$ cat config.mk
export PLATFORM = ihp-sg13g2
export DESIGN_NAME = axicb_scfifo_ctrl_flat
export DESIGN_NICKNAME = d
export VERILOG_FILES = /design/src/rtl/axicb_scfifo_ctrl_if.sv /design/src/rtl/axicb_scfifo_ctrl.sv /design/src/flat_wrapper.sv
export SDC_FILE = /design/constraint.sdc
export NUM_CORES = 1
export LEC_CHECK = 0
export BUFFER_PORTS_ARGS = -buffer_cell sg13g2_buf_2
export CORE_ASPECT_RATIO = 0.8
export CORE_UTILIZATION = 56
export DETAILED_ROUTE_END_ITERATION = 8
export GPL_TIMING_DRIVEN = 1
export PLACE_DENSITY = 0.87
export SLEW_MARGIN = 20
export SYNTH_ARGS = -nofsm -noshare
export SYNTH_HDL_FRONTEND = slang
export SYNTH_SLANG_ARGS = --single-unit
$ cat constraint.sdc
create_clock -name aclk -period 3.2 [get_ports aclk]
set_input_delay 0 -clock aclk [delete_from_list [all_inputs] [get_ports aclk]]
set_output_delay 0 -clock aclk [all_outputs]
set_load 0.01 [all_outputs]
$ cat src/rtl/axicb_scfifo_ctrl_if.sv
// Push/pop valid-ready handshake between the FIFO control stage and the crossbar.
// The FIFO side is the slave; the crossbar side (producer and consumer) is the master.
interface axicb_scfifo_ctrl_if #(
  parameter int DATA_WIDTH = 8
);
  logic                  in_valid;
  logic                  in_ready;
  logic [DATA_WIDTH-1:0] in_data;
  logic                  out_valid;
  logic                  out_ready;
  logic [DATA_WIDTH-1:0] out_data;

  modport master (
    output in_valid, in_data, out_ready,
    input  in_ready, out_valid, out_data
  );

  modport slave (
    input  in_valid, in_data, out_ready,
    output in_ready, out_valid, out_data
  );
endinterface

$ cat src/rtl/axicb_scfifo_ctrl.sv
// Single-clock FIFO control: pointers, level and flags around an external dual-port RAM; 1-cycle push-to-out_valid.
// Backpressure: in_ready drops on the registered full flag (no pass-through); out_data holds while out_ready is low.
module axicb_scfifo_ctrl #(
  parameter int ADDR_WIDTH    = 8,
  parameter int DATA_WIDTH    = 8,
  parameter int FFD_EN        = 0,
  parameter int AFULL_THRESH  = 2**ADDR_WIDTH - 2,
  parameter int AEMPTY_THRESH = 2
) (
  input  logic                  aclk,
  input  logic                  arst,
  input  logic                  srst,
  axicb_scfifo_ctrl_if.slave    bus,
  output logic [ADDR_WIDTH:0]   level,
  output logic                  full,
  output logic                  empty,
  output logic                  afull,
  output logic                  aempty,
  output logic                  ram_wr_en,
  output logic [ADDR_WIDTH-1:0] ram_addr_in,
  output logic [DATA_WIDTH-1:0] ram_data_in,
  output logic [ADDR_WIDTH-1:0] ram_addr_out,
  input  logic [DATA_WIDTH-1:0] ram_data_out
);
  localparam logic [ADDR_WIDTH:0] PTR_ONE  = (ADDR_WIDTH+1)'(1);
  localparam logic [ADDR_WIDTH:0] MSB_ONLY = {1'b1, {ADDR_WIDTH{1'b0}}};
  localparam logic [ADDR_WIDTH:0] DEPTH_L  = (ADDR_WIDTH+1)'(2**ADDR_WIDTH);
  localparam logic [ADDR_WIDTH:0] AFULL_L  = (ADDR_WIDTH+1)'(AFULL_THRESH);
  localparam logic [ADDR_WIDTH:0] AEMPTY_L = (ADDR_WIDTH+1)'(AEMPTY_THRESH);

  logic [ADDR_WIDTH:0] wr_ptr, rd_ptr, wr_ptr_nxt, rd_ptr_nxt, level_nxt;
  logic                push, pop;

  // A push in the srst cycle is discarded, so it must not advance anything.
  assign push          = bus.in_valid & ~full & ~srst;
  assign pop           = ~empty & bus.out_ready;
  assign bus.in_ready  = ~full;
  assign bus.out_valid = ~empty;

  assign ram_wr_en   = push;
  assign ram_addr_in = wr_ptr[ADDR_WIDTH-1:0];
  assign ram_data_in = bus.in_data;

  assign wr_ptr_nxt = push ? wr_ptr + PTR_ONE : wr_ptr;
  assign rd_ptr_nxt = pop  ? rd_ptr + PTR_ONE : rd_ptr;

  always_comb begin
    level_nxt = level;
    if (push && !pop)      level_nxt = level + PTR_ONE;
    else if (pop && !push) level_nxt = level - PTR_ONE;
  end

  always_ff @(posedge aclk or posedge arst) begin
    if (arst) begin
      wr_ptr <= '0;
      rd_ptr <= '0;
      level  <= '0;
      full   <= 1'b0;
      empty  <= 1'b1;
      afull  <= 1'b0;
      aempty <= 1'b1;
    end else if (srst) begin
      wr_ptr <= '0;
      rd_ptr <= '0;
      level  <= '0;
      full   <= 1'b0;
      empty  <= 1'b1;
      afull  <= 1'b0;
      aempty <= 1'b1;
    end else begin
      wr_ptr <= wr_ptr_nxt;
      rd_ptr <= rd_ptr_nxt;
      level  <= level_nxt;
      full   <= ((wr_ptr_nxt ^ rd_ptr_nxt) == MSB_ONLY);
      empty  <= (wr_ptr_nxt == rd_ptr_nxt);
      afull  <= (level_nxt >= AFULL_L);
      aempty <= (level_nxt <= AEMPTY_L);
    end
  end

  if (FFD_EN != 0) begin : g_ffd
    logic                  byp_vld;
    logic [DATA_WIDTH-1:0] byp_dat;

    // Prefetch the entry the head will point at after this cycle's pop.
    assign ram_addr_out = rd_ptr_nxt[ADDR_WIDTH-1:0];

    // Writing the address being prefetched returns stale RAM data; forward it instead.
    always_ff @(posedge aclk or posedge arst) begin
      if (arst) begin
        byp_vld <= 1'b0;
        byp_dat <= '0;
      end else if (srst) begin
        byp_vld <= 1'b0;
      end else begin
        byp_vld <= push && (ram_addr_in == ram_addr_out);
        if (push && (ram_addr_in == ram_addr_out)) byp_dat <= bus.in_data;
      end
    end

    assign bus.out_data = byp_vld ? byp_dat : ram_data_out;
  end else begin : g_comb
    assign ram_addr_out = rd_ptr[ADDR_WIDTH-1:0];
    assign bus.out_data = ram_data_out;
  end

  a_no_x_out: assert property (@(posedge aclk) disable iff (arst)
    bus.out_valid |-> !$isunknown(bus.out_data));
  a_level_max: assert property (@(posedge aclk) disable iff (arst) level <= DEPTH_L);
  a_full_empty: assert property (@(posedge aclk) disable iff (arst) !(full && empty));
endmodule

$ cat src/flat_wrapper.sv
// flat-port wrapper written by rule: the top's interface ports become plain ports
module axicb_scfifo_ctrl_flat 
#(
  parameter int ADDR_WIDTH    = 8,
  parameter int DATA_WIDTH    = 8,
  parameter int FFD_EN        = 0,
  parameter int AFULL_THRESH  = 2**ADDR_WIDTH - 2,
  parameter int AEMPTY_THRESH = 2
)
  (aclk, arst, srst, level, full, empty, afull, aempty, ram_wr_en, ram_addr_in, ram_data_in, ram_addr_out, ram_data_out, bus_in_valid, bus_in_data, bus_out_ready, bus_in_ready, bus_out_valid, bus_out_data);
  axicb_scfifo_ctrl_if #(.DATA_WIDTH(DATA_WIDTH)) bus_i ();
  input  logic aclk;
  input  logic arst;
  input  logic srst;
  output logic [ADDR_WIDTH:0] level;
  output logic full;
  output logic empty;
  output logic afull;
  output logic aempty;
  output logic ram_wr_en;
  output logic [ADDR_WIDTH-1:0] ram_addr_in;
  output logic [DATA_WIDTH-1:0] ram_data_in;
  output logic [ADDR_WIDTH-1:0] ram_addr_out;
  input  logic [DATA_WIDTH-1:0] ram_data_out;
  input wire logic [$bits(bus_i.in_valid)-1:0] bus_in_valid;
  input wire logic [$bits(bus_i.in_data)-1:0] bus_in_data;
  input wire logic [$bits(bus_i.out_ready)-1:0] bus_out_ready;
  output wire logic [$bits(bus_i.in_ready)-1:0] bus_in_ready;
  output wire logic [$bits(bus_i.out_valid)-1:0] bus_out_valid;
  output wire logic [$bits(bus_i.out_data)-1:0] bus_out_data;
  assign bus_i.in_valid = bus_in_valid;
  assign bus_i.in_data = bus_in_data;
  assign bus_i.out_ready = bus_out_ready;
  assign bus_in_ready = bus_i.in_ready;
  assign bus_out_valid = bus_i.out_valid;
  assign bus_out_data = bus_i.out_data;
  axicb_scfifo_ctrl #(.ADDR_WIDTH(ADDR_WIDTH), .DATA_WIDTH(DATA_WIDTH), .FFD_EN(FFD_EN), .AFULL_THRESH(AFULL_THRESH), .AEMPTY_THRESH(AEMPTY_THRESH)) u_core (.aclk(aclk), .arst(arst), .srst(srst), .bus(bus_i), .level(level), .full(full), .empty(empty), .afull(afull), .aempty(aempty), .ram_wr_en(ram_wr_en), .ram_addr_in(ram_addr_in), .ram_data_in(ram_data_in), .ram_addr_out(ram_addr_out), .ram_data_out(ram_data_out));
endmodule
Word-level counts from Yosys, hierarchy flattened

Index checks and enable logic that the tools add are counted.

$add $sub $neg: 4
$lt $le $gt $ge: 2
Equal/unequal tests: 2
Multiplexer cells: 11
Bitwise gates (word level): 7
Reductions and logical operators: 4

Operator list:

| operator                                                                         | count |
|---|---|
| 9-bit two-way mux                                                                | 7 |
| 9-bit by 1-bit adder with 9-bit output, second input constant                    | 3 |
| 9-bit equality test                                                              | 1 |
| 9-bit equality test, second input constant                                       | 1 |
| 9-bit by 8-bit >= comparator with 1-bit output, second input constant            | 1 |
| 9-bit by 2-bit less-or-equal comparator with 1-bit output, second input constant | 1 |
| 9-bit by 1-bit subtractor with 9-bit output, second input constant               | 1 |
| 9-bit XOR                                                                        | 1 |
| 1-bit two-way mux                                                                | 4 |
| 1-bit AND                                                                        | 3 |
| 1-bit inverter                                                                   | 3 |
| 1-bit logical AND                                                                | 2 |
| 1-bit zero test                                                                  | 2 |

Flip-flop bits (word level): 31
Bits of input ports: 21
Output and inout port bits: 48
Word-level logic and storage cells: 37

Longest topological paths before layout

Gate-level depths: netlist of run 1.

Depth after elaboration: 9
Depth in mapped cells: 8

Least setup slack after synthesis of run 1

Ideal clock, no wire load.

Path kind: reg-to-reg
Start point: reg u_core.empty
End point: reg u_core.full
Setup time: 0.117 ns
Data arrival time: 1.272 ns
Required time: 3.083 ns
Slack: 1.811 ns
Stages on the path, launching flop included: 8
Path through: dfrbpq_1 -> nand4_1 -> nor3_2 -> xnor2_1 -> xnor2_1 -> nand4_1 -> nor4_2 -> and2_1

Cells in the longest elaborated chain, start to end: 6

RTL lines:

| item                   | line                    | source |
|---|---|---|
| start, declared        | axicb_scfifo_ctrl.sv:16 | `output logic empty,` |
| start signal, assigned | axicb_scfifo_ctrl.sv:75 | `empty <= (wr_ptr_nxt == rd_ptr_nxt);` |
| 1-bit inverter         | axicb_scfifo_ctrl.sv:36 | `assign pop = ~empty & bus.out_ready;` |
| 1-bit AND              | axicb_scfifo_ctrl.sv:36 |  |
| 9-bit two-way mux      | axicb_scfifo_ctrl.sv:45 | `assign rd_ptr_nxt = pop ? rd_ptr + PTR_ONE : rd_ptr;` |
| 9-bit XOR              | axicb_scfifo_ctrl.sv:74 | `full <= ((wr_ptr_nxt ^ rd_ptr_nxt) == MSB_ONLY);` |
| 9-bit equality test    | axicb_scfifo_ctrl.sv:74 |  |
| 1-bit two-way mux      | axicb_scfifo_ctrl.sv:62 | `end else if (srst) begin` |
| end signal, assigned   | axicb_scfifo_ctrl.sv:74 |  |
| end, declared          | axicb_scfifo_ctrl.sv:15 | `output logic full,` |

Every way passes these cells.

Final worst setup path of run 1

Ends and elaborated chain as after synthesis.

==> reports/results.md, run 1 <==
| Group | Result | Reported |
|:---|:---|:---|
| place | PortBufs | 36 |
| floorplan | Initial core utilization | 58.0% |
| flow run | Number of max-cap violations | 0 |
| logic synthesis | Cell count after synthesis | 226 |
| sta | Max-slew violation count | 0 |
| floorplan | Count of standard-cell rows | 18 |
| global routing | Total routing usage reported by global routing | 6.45% |
| finish | Area Growth Syn to Fin | 7.90% |
| clock network | CTS H-tree lvls | 3 |
| worst setup path | Maximum single-stage delay on the critical path | 390 ps |
| routing | First-pass iteration count of the detailed router | 4 |
| worst setup path | CP Launch Point | u_core.empty |
| clock network | Cells resized by post-CTS repair | 0 |
| finish | Fill cell instance count of the final layout | 313 |
| sta | Least setup slack across all paths after layout | 1450 ps |
| logic synthesis | Number of synthesized register bits | 31 |
| routing | Vias/cell | 5.86 |
| finish | Share of cells above drive strength 1 | 21.5% |
| worst hold path | Worst-case hold path end point | bus_out_data[7] |
| clock network | Register clock-pin slew on the reported worst setup and hold paths | 40 ps |
| clock network | CTS tree | built |
| sta | Maximum clock frequency | 0.571 GHz |
| worst hold path | Worst hold path cell count | 0 |
| sta | Period utilization | 54.7% |
| pwr | Total power per unit cell area | 235 nW/um^2 |
| worst setup path | Slowest stage cell, crit path | sg13g2_nand4_1 |
| sta | Max-fanout violation count | 0 |
| pwr | Highest ir drop seen on vdd | 1.88 mV |
| global routing | Antenna violations before repair | 0 |
| clock network | Number of buffers added by the clock tree synthesis step | 9 |
| sta | Headroom to the max-slew limit | 84.6% |
| sta | Final Hold Violating Endpoints | 0 |
| logic synthesis | Sequential cell area fraction in the yosys report | 44.1% |
| routing | Final ANT Viol Nets | 0 |
| floorplan | CORE AREA | 5940 um^2 |
| global routing | First-pass GRT wire length | 9200 um |
| clock network | Clock tree root driver cell | sg13g2_buf_4 |
| logic synthesis | Post-synthesis cell area | 3450 um^2 |
| sta | RSZ-0062 raised after global routing | false |
| sta | Slew of the pin with the lowest slew margin | 386 ps |
| worst hold path | Worst Min Path Start | ram_data_out[7] |
| worst setup path | Path depth of the worst reg2reg path | 7 |
| worst setup path | CP Cell Sequence | nand4_1, nor3_2, xnor2_1, xnor2_1, nand4_1, nor4_2, and2_1 |
| logic synthesis | Syn. warnings | 1 |
| place | Worst setup timing slack at the placement stage | 1480 ps |
| worst setup path | Critical register-to-register path endpoint | u_core.full |
| finish | Final #Nets | 268 |
| worst setup path | Launching element type of the critical path | register |
| worst setup path | FF-to-FF Start | u_core.empty |
| finish | Most used cells in the layout excluding fill and tap cells | sg13g2_nor2_1, sg13g2_buf_2, sg13g2_dfrbpq_1 |
| pwr | Power after layout | 0.874 mW |
| floorplan | Horiz. Die Dim | 123 um |
| place | Placer's final routability congestion estimate | 0.473 |
| logic synthesis | Number of distinct library cells after synthesis | 29 |
| outcome | Result of the run | finished, final reports clean |
| routing | Sum of routed wire length over all layers | 5810 um |
| sta | Setup Skew | 3.44 ps |
| floorplan | Die area | 12900 um^2 |
| worst setup path | CP Data Required Time | 3300 ps |
| finish | Diode insertion count for antenna repair | 0 |
| worst setup path | Endpoint kind of the worst setup timing path | register |
| floorplan | Ports placed on the boundary | 69 |
| worst setup path | Register-to-Register Setup Slack | 1450 ps |
| global routing | Total congestion overflow after global routing | 0 |
| worst setup path | Maximum fanout along the worst path | 7 |
| routing | Vias after detailed routing | 1441 |
| floorplan | Vertical die dimension | 105 um |
| pwr | Pleak | 157 nW |
| logic synthesis | Synthesized area per cell | 15.2 um^2 |
| clock network | Source-to-sink clock delay at the later pin of the worst-skew pair | 220 ps |
| place | Half-perimeter wire length after placement | 4610 um |
| worst setup path | Cell class contributing the biggest share of worst-path delay | simple AND/OR/NAND/NOR gates |
| sta | Setup TNS after final layout | 0 ps |
| worst setup path | Critical path data arrival time | 1860 ps |
| routing | DRC violations left | 0 |
| clock network | Num Clock Sinks | 31 |
| routing | WL per Instance | 23.6 um |
| global routing | Largest net degree at the start of global routing | 9 |
| logic synthesis | Net count after synthesis | 247 |
| worst hold path | Tightest Hold Check Type | primary input to primary output |
| clock network | Maximum buffer depth of the clock tree | 2 |
| routing | Initial detailed-routing violation count | 79 |
| sta | Post-route minimum period | 1750 ps |
| sta | Number of setup violations in the final report | 0 |
| worst setup path | Kind of critical path | register to register |
| worst setup path | Count of buffering cells on the critical path with inverters included | 0 |
| floorplan | Tap cell count | 0 |
| global routing | Via count of the first global-routing pass | 1502 |
## cells in the mapped netlist
| cell type | number | area [um^2] |
|---|---|---|
| sg13g2_nor2_1 | 36 | 261 |
| sg13g2_buf_1 | 34 | 247 |
| sg13g2_dfrbpq_1 | 31 | 1520 |
| sg13g2_xnor2_1 | 19 | 276 |
| sg13g2_xor2_1 | 16 | 232 |
| sg13g2_a21oi_1 | 12 | 109 |
| sg13g2_inv_1 | 11 | 59.9 |
| sg13g2_nand2_1 | 8 | 58.1 |
| sg13g2_nand3_1 | 6 | 54.4 |
| sg13g2_and3_1 | 5 | 63.5 |
| sg13g2_nand4_1 | 5 | 54.4 |
| sg13g2_nor3_1 | 5 | 45.4 |
| sg13g2_a21o_1 | 4 | 50.8 |
| sg13g2_and2_1 | 4 | 36.3 |
| sg13g2_nand2b_1 | 4 | 36.3 |
| sg13g2_o21ai_1 | 4 | 36.3 |
| sg13g2_and4_1 | 3 | 43.5 |
| sg13g2_nor4_2 | 3 | 65.3 |
| sg13g2_buf_2 | 2 | 18.1 |
| sg13g2_nand3b_1 | 2 | 25.4 |
| sg13g2_nor2b_1 | 2 | 18.1 |
| sg13g2_nor3_2 | 2 | 32.7 |
| sg13g2_nor4_1 | 2 | 21.8 |
| sg13g2_a22oi_1 | 1 | 10.8 |
| sg13g2_and2_2 | 1 | 10.9 |
| sg13g2_buf_4 | 1 | 14.5 |
| sg13g2_mux2_1 | 1 | 18.1 |
| sg13g2_nand2b_2 | 1 | 14.5 |
| sg13g2_nor2b_2 | 1 | 12.7 |
## registers in the layout (all words and copies together) (netlist names)
name           cells
u_core.wr_ptr      9
u_core.full        1
u_core.empty       1
u_core.aempty      1
u_core.level       9
u_core.afull       1
u_core.rd_ptr      9
## timing repair
item                                   4_1_cts  5_1_grt
setup endpoints to repair                    0        0
endpoints found under the hold margin        2        0
hold buffers                                 1        0
setup buffers                                0        0
## worst max-delay path by stage
stage	end	slack [ps]	cells after the start
2_1_floorplan	u_core.full	1810	7
3_3_place_gp	u_core.full	1560	7
3_5_place_dp	u_core.full	1480	7
4_1_cts	u_core.full	1450	7
5_1_grt	u_core.full	1310	7
6_report	u_core.full	1450	7
## layout make-up
class	count	area [um^2]	share of cell area, %
sequential	31	1520	40.8
multi-input combinational	147	1590	42.7
inverter	11	59.9	1.61
clock inverter	1	5.44	0.146
clock buffer	9	131	3.51
timing repair buffer	47	415	11.2
## metal layers
metal | GRT usage [%] | wire length [um] | vias to the layer above | part of all wire [%]
Metal5 | 0 | 0 | - | 0
Metal4 | 0.114 | 59 | 0 | 1.0
Metal1 | - | - | 779 | -
Metal3 | 9.73 | 2510 | 27 | 43
Metal2 | 17.1 | 3240 | 635 | 56
## metrics by stage
stage	cells	hold slack (ps)	cell area, um^2	util (%)
finish	246	0.00731	3720	62.5
global route	246	0.0645	3720	62.5
CTS	246	0.0401	3720	62.5
detailed placement	235	0.0401	3570	60.0
global placement	235	0.0401	3570	60.0
floorplan	226	66.9	3450	-
## kinds of logic (layout without fill, tap and decap cells)
family | count (synthesis) | after routing | synth area share [%]
and+or+nand+nor | 90 | 90 | 24.8
buffers and inverters | 48 | 68 | 9.85
AOI/OAI and AO/OA | 21 | 21 | 6.00
xor gates and xnor gates | 35 | 35 | 14.7
muxes | 1 | 1 | 0.527
DFF | 31 | 31 | 44.1
## power by group
group | switching (mW) | total [mW] | internal, mW
Sequential | 0.0169 | 0.569 | 0.552
Combinational | 0.0590 | 0.111 | 0.0520
Clock | 0.0901 | 0.194 | 0.103
Note: power is estimated with default switching activity, not from simulation.
==> inputs of run 2 (changes only) <==
--- a/config.mk
+++ b/config.mk
@@ -7,10 +7,10 @@
 export LEC_CHECK = 0
 export BUFFER_PORTS_ARGS = -buffer_cell sg13g2_buf_2
 export CORE_ASPECT_RATIO = 0.8
-export CORE_UTILIZATION = 56
+export CORE_UTILIZATION = 52
 export DETAILED_ROUTE_END_ITERATION = 8
 export GPL_TIMING_DRIVEN = 1
-export PLACE_DENSITY = 0.87
+export PLACE_DENSITY = 0.82
 export SLEW_MARGIN = 20
 export SYNTH_ARGS = -nofsm -noshare
 export SYNTH_HDL_FRONTEND = slang
==> constraint.sdc (replaced) <==
create_clock -name aclk -period 1.75 [get_ports aclk]
set_input_delay 0 -clock aclk [delete_from_list [all_inputs] [get_ports aclk]]
set_output_delay 0 -clock aclk [all_outputs]
set_load 0.01 [all_outputs]
==> reports/results.md, run 2 (same netlist as run 1, synthesis figures left out) <==
| Group | Result | Reported | Delta |
|:---|:---|:---|:---|
| outcome | Result of the run | finished, final reports clean |  |
| worst setup path | Count of cell instances traversed by the critical path | 7 | unchanged |
| clock network | Postcts setup bufs | 0 | unchanged |
| sta | RSZ-0062 raised after global routing | false |  |
| pwr | Pleak | 168 nW | +7.5% |
| sta | Least setup slack across all paths after layout | 206 ps | -1240 ps |
| place | Placer's final routability congestion estimate | 0.484 | +2.5% |
| clock network | CTS tree | built |  |
| flow run | Number of max-cap violations | 0 | unchanged |
| worst setup path | Cell class contributing the biggest share of worst-path delay | simple AND/OR/NAND/NOR gates |  |
| routing | Vias after detailed routing | 1508 | +4.6% |
| pwr | Switching pwr | 0.311 mW | +87% |
| floorplan | Ports placed on the boundary | 69 | unchanged |
| worst hold path | Worst-case hold path end point | bus_out_data[1] |  |
| floorplan | CORE AREA | 6170 um^2 | +3.8% |
| finish | Finished Layout Cells | 248 | +0.81% |
| routing | Routed length on Metal2 | 3020 um | -6.9% |
| worst hold path | Worst Min Path Start | ram_data_out[1] |  |
| sta | Final Hold Violating Endpoints | 0 | unchanged |
| clock network | Number of buffers added by the clock tree synthesis step | 9 | unchanged |
| global routing | Total congestion overflow after global routing | 0 | unchanged |
| clock network | Maximum buffer depth of the clock tree | 2 | unchanged |
| sta | Number of setup violations in the final report | 0 | unchanged |
| worst setup path | Maximum single-stage delay on the critical path | 310 ps | -80 ps |
| pwr | Int Power | 1.30 mW | +83% |
| worst setup path | Critical register-to-register path endpoint | u_core.full |  |
| worst setup path | CP Data Required Time | 1860 ps | -1440 ps |
| pwr | Clock network power share | 22.6% | +0.4 points |
| sta | Slew of the pin with the lowest slew margin | 335 ps | -50.9 ps |
| floorplan | Vertical die dimension | 108 um | +2.5% |
| sta | Maximum clock frequency | 0.648 GHz | +13% |
| clock network | Source-to-sink clock delay at the later pin of the worst-skew pair | 220 ps | about the same |
| worst setup path | Count of buffering cells on the critical path with inverters included | 0 | unchanged |
| sta | Setup Skew | 5.76 ps | +2.32 ps |
| clock network | Register clock-pin slew on the reported worst setup and hold paths | 40 ps | about the same |
| global routing | Via count of the first global-routing pass | 1541 | +2.6% |
| finish | Diode insertion count for antenna repair | 0 | unchanged |
| global routing | First-pass GRT wire length | 9200 um | unchanged |
| routing | Total length of routed Metal3 wires | 2810 um | +12% |
| sta | Max-fanout violation count | 0 | unchanged |
| worst hold path | Worst hold path cell count | 0 | unchanged |
| clock network | CTS H-tree lvls | 3 | unchanged |
| worst setup path | Maximum fanout along the worst path | 5 | -2 |
| routing | Final ANT Viol Nets | 0 | unchanged |
| global routing | Total routing usage reported by global routing | 6.27% | -0.18 points |
| floorplan | Die area | 13600 um^2 | +5.3% |
| clock network | Clock tree root driver cell | sg13g2_buf_4 |  |
| routing | Sum of routed wire length over all layers | 5920 um | +2.0% |
| pwr | Seq pwr share | 64.7% | -0.4 points |
| finish | Regs by FF count | u_core.level: 9 flops, u_core.rd_ptr: 9 flops, u_core.wr_ptr: 9 flops |  |
| finish | Total area of sequential cells | 1520 um^2 | unchanged |
| place | Half-perimeter wire length after placement | 4620 um | +0.31% |
| finish | Most common cell after layout, fill and taps aside | sg13g2_buf_2 |  |
| global routing | Antenna violations before repair | 0 | unchanged |
| place | Worst setup timing slack at the placement stage | 205 ps | -1280 ps |
| sta | Period utilization | 88.2% | +34 points |
| routing | WL per Instance | 23.9 um | +1.2% |
| finish | Final #Nets | 270 | +0.75% |
| routing | Initial detailed-routing violation count | 79 | unchanged |
| routing | Top Metal Used | Metal4 |  |
| routing | First-pass iteration count of the detailed router | 4 | unchanged |
| pwr | Proportion of power drawn by combinational gates | 12.7% | about the same |
| worst setup path | Slowest stage cell, crit path | sg13g2_nand4_1 |  |
| worst setup path | Path depth of the worst reg2reg path | 7 | unchanged |
| sta | Setup TNS after final layout | 0 ps | unchanged |
| worst setup path | Endpoint kind of the worst setup timing path | register |  |
| worst setup path | Launching element type of the critical path | register |  |
| routing | Vias/cell | 6.08 | +3.8% |
| pwr | Switching Fraction | 19.4% | +0.37 points |
| routing | Metal4 Routed Length | 99 um | +68% |
| floorplan | Horiz. Die Dim | 126 um | +2.7% |
| place | Cells after DPL | 237 | +0.85% |
| sta | Headroom to the max-slew limit | 86.6% | +2.0 points |
| routing | DRC violations left | 0 | unchanged |
| finish | Fill cell instance count of the final layout | 337 | +7.7% |
| clock network | Num Clock Sinks | 31 | unchanged |
| worst setup path | Register-to-Register Setup Slack | 210 ps | -1240 ps |
| sta | Post-route minimum period | 1540 ps | -207 ps |
| worst setup path | Kind of critical path | register to register |  |
| place | PortBufs | 36 | unchanged |
| finish | Share of cells above drive strength 1 | 21.8% | +0.23 points |
| floorplan | Count of standard-cell rows | 18 | unchanged |
| finish | Total area of multi-input combinational cells | 1590 um^2 | unchanged |
| worst setup path | FF-to-FF Start | u_core.rd_ptr[0] |  |
| worst setup path | CP Cell Sequence | nand4_1, nor3_2, xnor2_1, xnor2_1, nand4_1, nor4_2, and2_1 |  |
| sta | Max-slew violation count | 0 | unchanged |
| floorplan | Initial core utilization | 55.8% | -2.1 points |
| finish | Final design utilization | 60.5% | -2.1 points |
| floorplan | Tap cell count | 0 | unchanged |
| pwr | Highest ir drop seen on vdd | 3.99 mV | +110% |
| worst hold path | Tightest Hold Check Type | primary input to primary output |  |
| global routing | Largest net degree at the start of global routing | 9 | unchanged |
| pwr | Total power per unit cell area | 430 nW/um^2 | +83% |
| finish | Most used cells in the layout excluding fill and tap cells | sg13g2_buf_2, sg13g2_nor2_1, sg13g2_dfrbpq_1 |  |
| finish | Area Growth Syn to Fin | 8.37% |  |
| worst setup path | Critical path data arrival time | 1650 ps | -210 ps |
## run 2: cell types whose count changed in the layout (fill, tap and decap cells not counted)
cell,before,now
sg13g2_buf_2,36,37
sg13g2_buf_1,10,11
## run 2: how the worst max path moves through the flow
| stage | startpoint | end | slack, ps |
|---|---|---|---|
| after floorplan | u_core.empty | u_core.full | 360 |
| after global placement | u_core.empty | u_core.full | 260 |
| after detailed placement | u_core.empty | u_core.full | 200 |
| after CTS | u_core.empty | u_core.full | 180 |
| after global routing | u_core.empty | u_core.full | 10 |
| final | u_core.rd_ptr[0] | u_core.full | 210 |
## run 2: power by group through the flow
| stage | sequential (mW) | combinational, mW | clock (mW) |
|---|---|---|---|
| 2_1_floorplan | 1.05 | 0.148 | 0 |
| 3_3_place_gp | 1.05 | 0.204 | 0 |
| 3_5_place_dp | 1.05 | 0.203 | 0 |
| 4_1_cts | 1.04 | 0.206 | 0.372 |
| 5_1_grt | 1.04 | 0.227 | 0.398 |
| 6_report | 1.04 | 0.203 | 0.363 |
## run 2: what timing repair did
action / 4_1_cts / 5_1_grt
hold endpoints to repair: 1 / 0
endpoints found under the setup margin: 0 / 1
hold buffers: 1 / 0
resized for setup: 0 / 0
## run 2: per-stage QoR
stage	cell area (um^2)	hold slack, ps	total power, mW
floorplan	3450	66.9	1.20
CTS	3730	0.0401	1.62
global route	3730	0.0983	1.67
detailed placement	3580	0.0401	1.25
global placement	3580	0.0401	1.25
finish	3730	0.00707	1.61
## run 2: final cells by class
| cell class | count | area share (%) |
|---|---|---|
| multi-input cells | 147 | 42.5 |
| clock buffers | 9 | 3.50 |
| repair buffers | 49 | 11.6 |
| clock inverters | 1 | 0.146 |
| inverters | 11 | 1.60 |
| flip-flops and latches | 31 | 40.7 |
## run 2: routing by layer
layer   vias to the layer above  global-route usage, %
Metal4                        0                  0.294
Metal3                       36                   10.5
Metal2                      688                   15.0
Metal1                      784                      -
Metal5                        -                      0
## run 2: worst reg2reg max path: cells and delay by family (launching register included)
| kind | cells | stage delay, ps |
|---|---|---|
| simple gates | 5 | 920 |
| flops | 1 | 240 |
| xor+xnor | 2 | 260 |
==> inputs of run 3 (changes only) <==
--- a/config.mk
+++ b/config.mk
@@ -7,10 +7,10 @@
 export LEC_CHECK = 0
 export BUFFER_PORTS_ARGS = -buffer_cell sg13g2_buf_2
 export CORE_ASPECT_RATIO = 0.8
-export CORE_UTILIZATION = 52
+export CORE_UTILIZATION = 47
 export DETAILED_ROUTE_END_ITERATION = 8
 export GPL_TIMING_DRIVEN = 1
-export PLACE_DENSITY = 0.82
+export PLACE_DENSITY = 0.78
 export SLEW_MARGIN = 20
 export SYNTH_ARGS = -nofsm -noshare
 export SYNTH_HDL_FRONTEND = slang
==> constraint.sdc (replaced) <==
create_clock -name aclk -period 1.35 [get_ports aclk]
set_input_delay 0 -clock aclk [delete_from_list [all_inputs] [get_ports aclk]]
set_output_delay 0 -clock aclk [all_outputs]
set_load 0.01 [all_outputs]
==> reports/results.md, run 3 (same netlist as run 1, synthesis figures left out) <==
| Group | Result | Reported | Delta |
|:---|:---|:---|:---|
| pwr | Highest ir drop seen on vdd | 3.45 mV | -14% |
| global routing | Largest net degree at the start of global routing | 9 | unchanged |
| sta | Max-fanout violation count | 0 | unchanged |
| floorplan | CORE AREA | 6830 um^2 | +11% |
| clock network | Register clock-pin slew on the reported worst setup and hold paths | 40 ps | about the same |
| worst setup path | CP Data Required Time | 1450 ps | -410 ps |
| worst setup path | CP Launch Point | u_core.rd_ptr[1] |  |
| pwr | Seq pwr share | 60.2% | -4.5 points |
| worst setup path | Maximum fanout along the worst path | 4 | -1 |
| outcome | Result of the run | finished, violations left |  |
| routing | Initial detailed-routing violation count | 152 | +92% |
| sta | Period utilization | 111% | +23 points |
| routing | Vias after detailed routing | 1830 | +21% |
| worst hold path | Tightest Hold Check Type | primary input to primary output |  |
| floorplan | Ports placed on the boundary | 69 | unchanged |
| clock network | CTS H-tree lvls | 3 | unchanged |
| global routing | Antenna violations before repair | 0 | unchanged |
| clock network | Clock tree root driver cell | sg13g2_buf_4 |  |
| sta | Slew of the pin with the lowest slew margin | 246 ps | -89.1 ps |
| routing | Vias/cell | 5.72 | -6.0% |
| sta | Setup Skew | 8.26 ps | +2.50 ps |
| global routing | GR peak layer | Metal2 |  |
| finish | Final instance area | 4340 um^2 | +16% |
| clock network | CTS tree | built |  |
| floorplan | Initial core utilization | 50.5% | -5.3 points |
| finish | Area Growth Syn to Fin | 26.0% |  |
| place | PortBufs | 36 | unchanged |
| worst setup path | Register-to-Register Setup Slack | -150 ps | -360 ps |
| clock network | Num Clock Sinks | 31 | unchanged |
| place | Placed Area | 3830 um^2 | +7.0% |
| worst setup path | Endpoint kind of the worst setup timing path | register |  |
| flow run | Number of max-cap violations | 0 | unchanged |
| pwr | Switching Fraction | 20.4% | +1.0 points |
| place | Half-perimeter wire length after placement | 5220 um | +13% |
| routing | Sum of routed wire length over all layers | 7720 um | +30% |
| finish | Fill cell instance count of the final layout | 354 | +5.0% |
| routing | Routed length on Metal2 | 4030 um | +33% |
| global routing | First-pass GRT wire length | 11600 um | +27% |
| sta | Maximum clock frequency | 0.665 GHz | +2.7% |
| finish | Share of cells above drive strength 1 | 25.3% | +3.5 points |
| sta | Number of setup violations in the final report | 4 | +4 |
| global routing | Global routing usage on Metal4 | 0.692% | +0.40 points |
| clock network | Source-to-sink clock delay at the later pin of the worst-skew pair | 220 ps | about the same |
| global routing | Total congestion overflow after global routing | 0 | unchanged |
| pwr | Total power per unit cell area | 509 nW/um^2 | +18% |
| worst setup path | CP Cell Sequence | nand4_1, buf_4, buf_1, nor2_1, xnor2_1, xnor2_1, nand4_1, nor4_2, and2_1 |  |
| worst setup path | Path depth of the worst reg2reg path | 9 | +2 |
| global routing | GR Metal2 Demand/Resource | 18.8% | +3.8 points |
| finish | Diode insertion count for antenna repair | 0 | unchanged |
| pwr | Clock network power share | 24.0% | +1.4 points |
| pwr | Proportion of power drawn by combinational gates | 15.8% | +3.1 points |
| clock network | Number of buffers added by the clock tree synthesis step | 9 | unchanged |
| routing | DRC violations left | 0 | unchanged |
| finish | Most used cells in the layout excluding fill and tap cells | sg13g2_buf_1, sg13g2_buf_2, sg13g2_nor2_1 |  |
| sta | Post-route minimum period | 1500 ps | -41.0 ps |
| finish | Finished Layout Cells | 320 | +29% |
| global routing | Via count of the first global-routing pass | 1817 | +18% |
| worst setup path | Launching element type of the critical path | register |  |
| finish | Final #Nets | 336 | +24% |
| worst setup path | Count of cell instances traversed by the critical path | 9 | +2 |
| worst setup path | Cell class contributing the biggest share of worst-path delay | simple AND/OR/NAND/NOR gates |  |
| floorplan | Die area | 14600 um^2 | +7.4% |
| place | Placer's final routability congestion estimate | 0.502 | +3.6% |
| sta | Setup TNS after final layout | -348 ps | -348 ps |
| worst setup path | Critical register-to-register path endpoint | u_core.full |  |
| pwr | Int Power | 1.76 mW | +36% |
| sta | Headroom to the max-slew limit | 90.2% | +3.6 points |
| worst setup path | Destination of the critical timing path | u_core.full |  |
| floorplan | Count of standard-cell rows | 19 | +1 |
| floorplan | Horiz. Die Dim | 131 um | +3.7% |
| routing | First-pass iteration count of the detailed router | 4 | unchanged |
| worst setup path | Critical path data arrival time | 1600 ps | -50 ps |
| global routing | Total routing usage reported by global routing | 7.34% | +1.1 points |
| pwr | Switching pwr | 0.450 mW | +45% |
| sta | Max-slew violation count | 0 | unchanged |
| worst setup path | FF-to-FF Start | u_core.rd_ptr[1] |  |
| worst setup path | Maximum single-stage delay on the critical path | 210 ps | -100 ps |
| global routing | GR Util Metal3 | 11.0% | +0.57 points |
| worst hold path | Worst Min Path Start | ram_data_out[4] |  |
| finish | Total area of sequential cells | 1530 um^2 | +0.48% |
| outcome | Failing checks | setup timing |  |
| clock network | Maximum buffer depth of the clock tree | 2 | unchanged |
| place | Cells after DPL | 270 | +14% |
| pwr | Pleak | 179 nW | +6.6% |
| worst setup path | Kind of critical path | register to register |  |
| routing | Total length of routed Metal3 wires | 3020 um | +7.6% |
| pwr | Power after layout | 2.21 mW | +38% |
| sta | Least setup slack across all paths after layout | -153 ps | -359 ps |
| routing | Final ANT Viol Nets | 0 | unchanged |
| finish | Total area of multi-input combinational cells | 1640 um^2 | +3.5% |
| sta | Final Hold Violating Endpoints | 0 | unchanged |
| finish | Final design utilization | 63.6% | +3.1 points |
| worst setup path | Count of buffering cells on the critical path with inverters included | 2 | +2 |
| routing | WL per Instance | 24.1 um | +1.0% |
| worst setup path | Slowest stage cell, crit path | sg13g2_nand4_1 |  |
| finish | Regs by FF count | u_core.level: 9 flops, u_core.rd_ptr: 9 flops, u_core.wr_ptr: 9 flops |  |
| finish | Most common cell after layout, fill and taps aside | sg13g2_buf_1 |  |
| routing | Metal4 Routed Length | 620 um | +530% |
| floorplan | Tap cell count | 0 | unchanged |
| sta | RSZ-0062 raised after global routing | true |  |
| floorplan | Vertical die dimension | 112 um | +3.5% |
-- run 3: cell types whose count changed in the layout (fill, tap and decap cells not counted), moves of 4 or more --
cell,previous run,this run
sg13g2_dfrbpq_1,31,27
sg13g2_dfrbpq_2,0,4
sg13g2_buf_1,11,70
sg13g2_buf_2,37,50
-- run 3: how the worst min path moves through the flow --
stage / endpoint / slack, ps / cells past startpoint
5_1_grt: ram_data_in[1] / 0.07 / 0
4_1_cts: bus_out_data[0] / 0.04 / 0
2_1_floorplan: bus_out_data[0] / 70 / 1
6_report: bus_out_data[4] / 0.008 / 0
3_5_place_dp: bus_out_data[0] / 0.04 / 0
3_3_place_gp: bus_out_data[0] / 0.04 / 0
-- run 3: power by group through the flow --
| stage | clock network, mW | registers [mW] | logic, mW |
|---|---|---|---|
| 6_report | 0.531 | 1.33 | 0.349 |
| 4_1_cts | 0.538 | 1.33 | 0.320 |
| 3_5_place_dp | 0 | 1.34 | 0.307 |
| 3_3_place_gp | 0 | 1.34 | 0.301 |
| 2_1_floorplan | 0 | 1.36 | 0.193 |
| 5_1_grt | 0.582 | 1.33 | 0.385 |
-- run 3: cell type report --
| cell class | count | share of cell area [%] |
|---|---|---|
| Multi-Input combinational cell | 147 | 37.9 |
| Sequential cell | 31 | 35.1 |
| Timing Repair Buffer | 115 | 21.5 |
| Clock buffer | 15 | 4.01 |
| Inverter | 11 | 1.38 |
| Clock inverter | 1 | 0.125 |
-- run 3: what timing repair did --
action	in CTS	in global routing
pin swaps	8	13
resized for setup	8	14
setup endpoints to repair	3	8
setup buffers	19	20
hold buffers	0	0
-- run 3: routing by layer --
| layer | vias to the layer above | share of wire (%) |
|---|---|---|
| Metal2 | 802 | 52 |
| Metal3 | 100 | 39 |
| Metal1 | 921 | - |
| Metal4 | 7 | 8.0 |
| Metal5 | - | 0.73 |
-- run 3: stage by stage --
step | setup WS, ps | hold slack (ps)
6_report | -153 | 0.00825
5_1_grt | -250 | 0.0689
4_1_cts | -25.1 | 0.0401
3_5_place_dp | -101 | 0.0401
3_3_place_gp | -58.8 | 0.0401
2_1_floorplan | 3.92 | 66.9
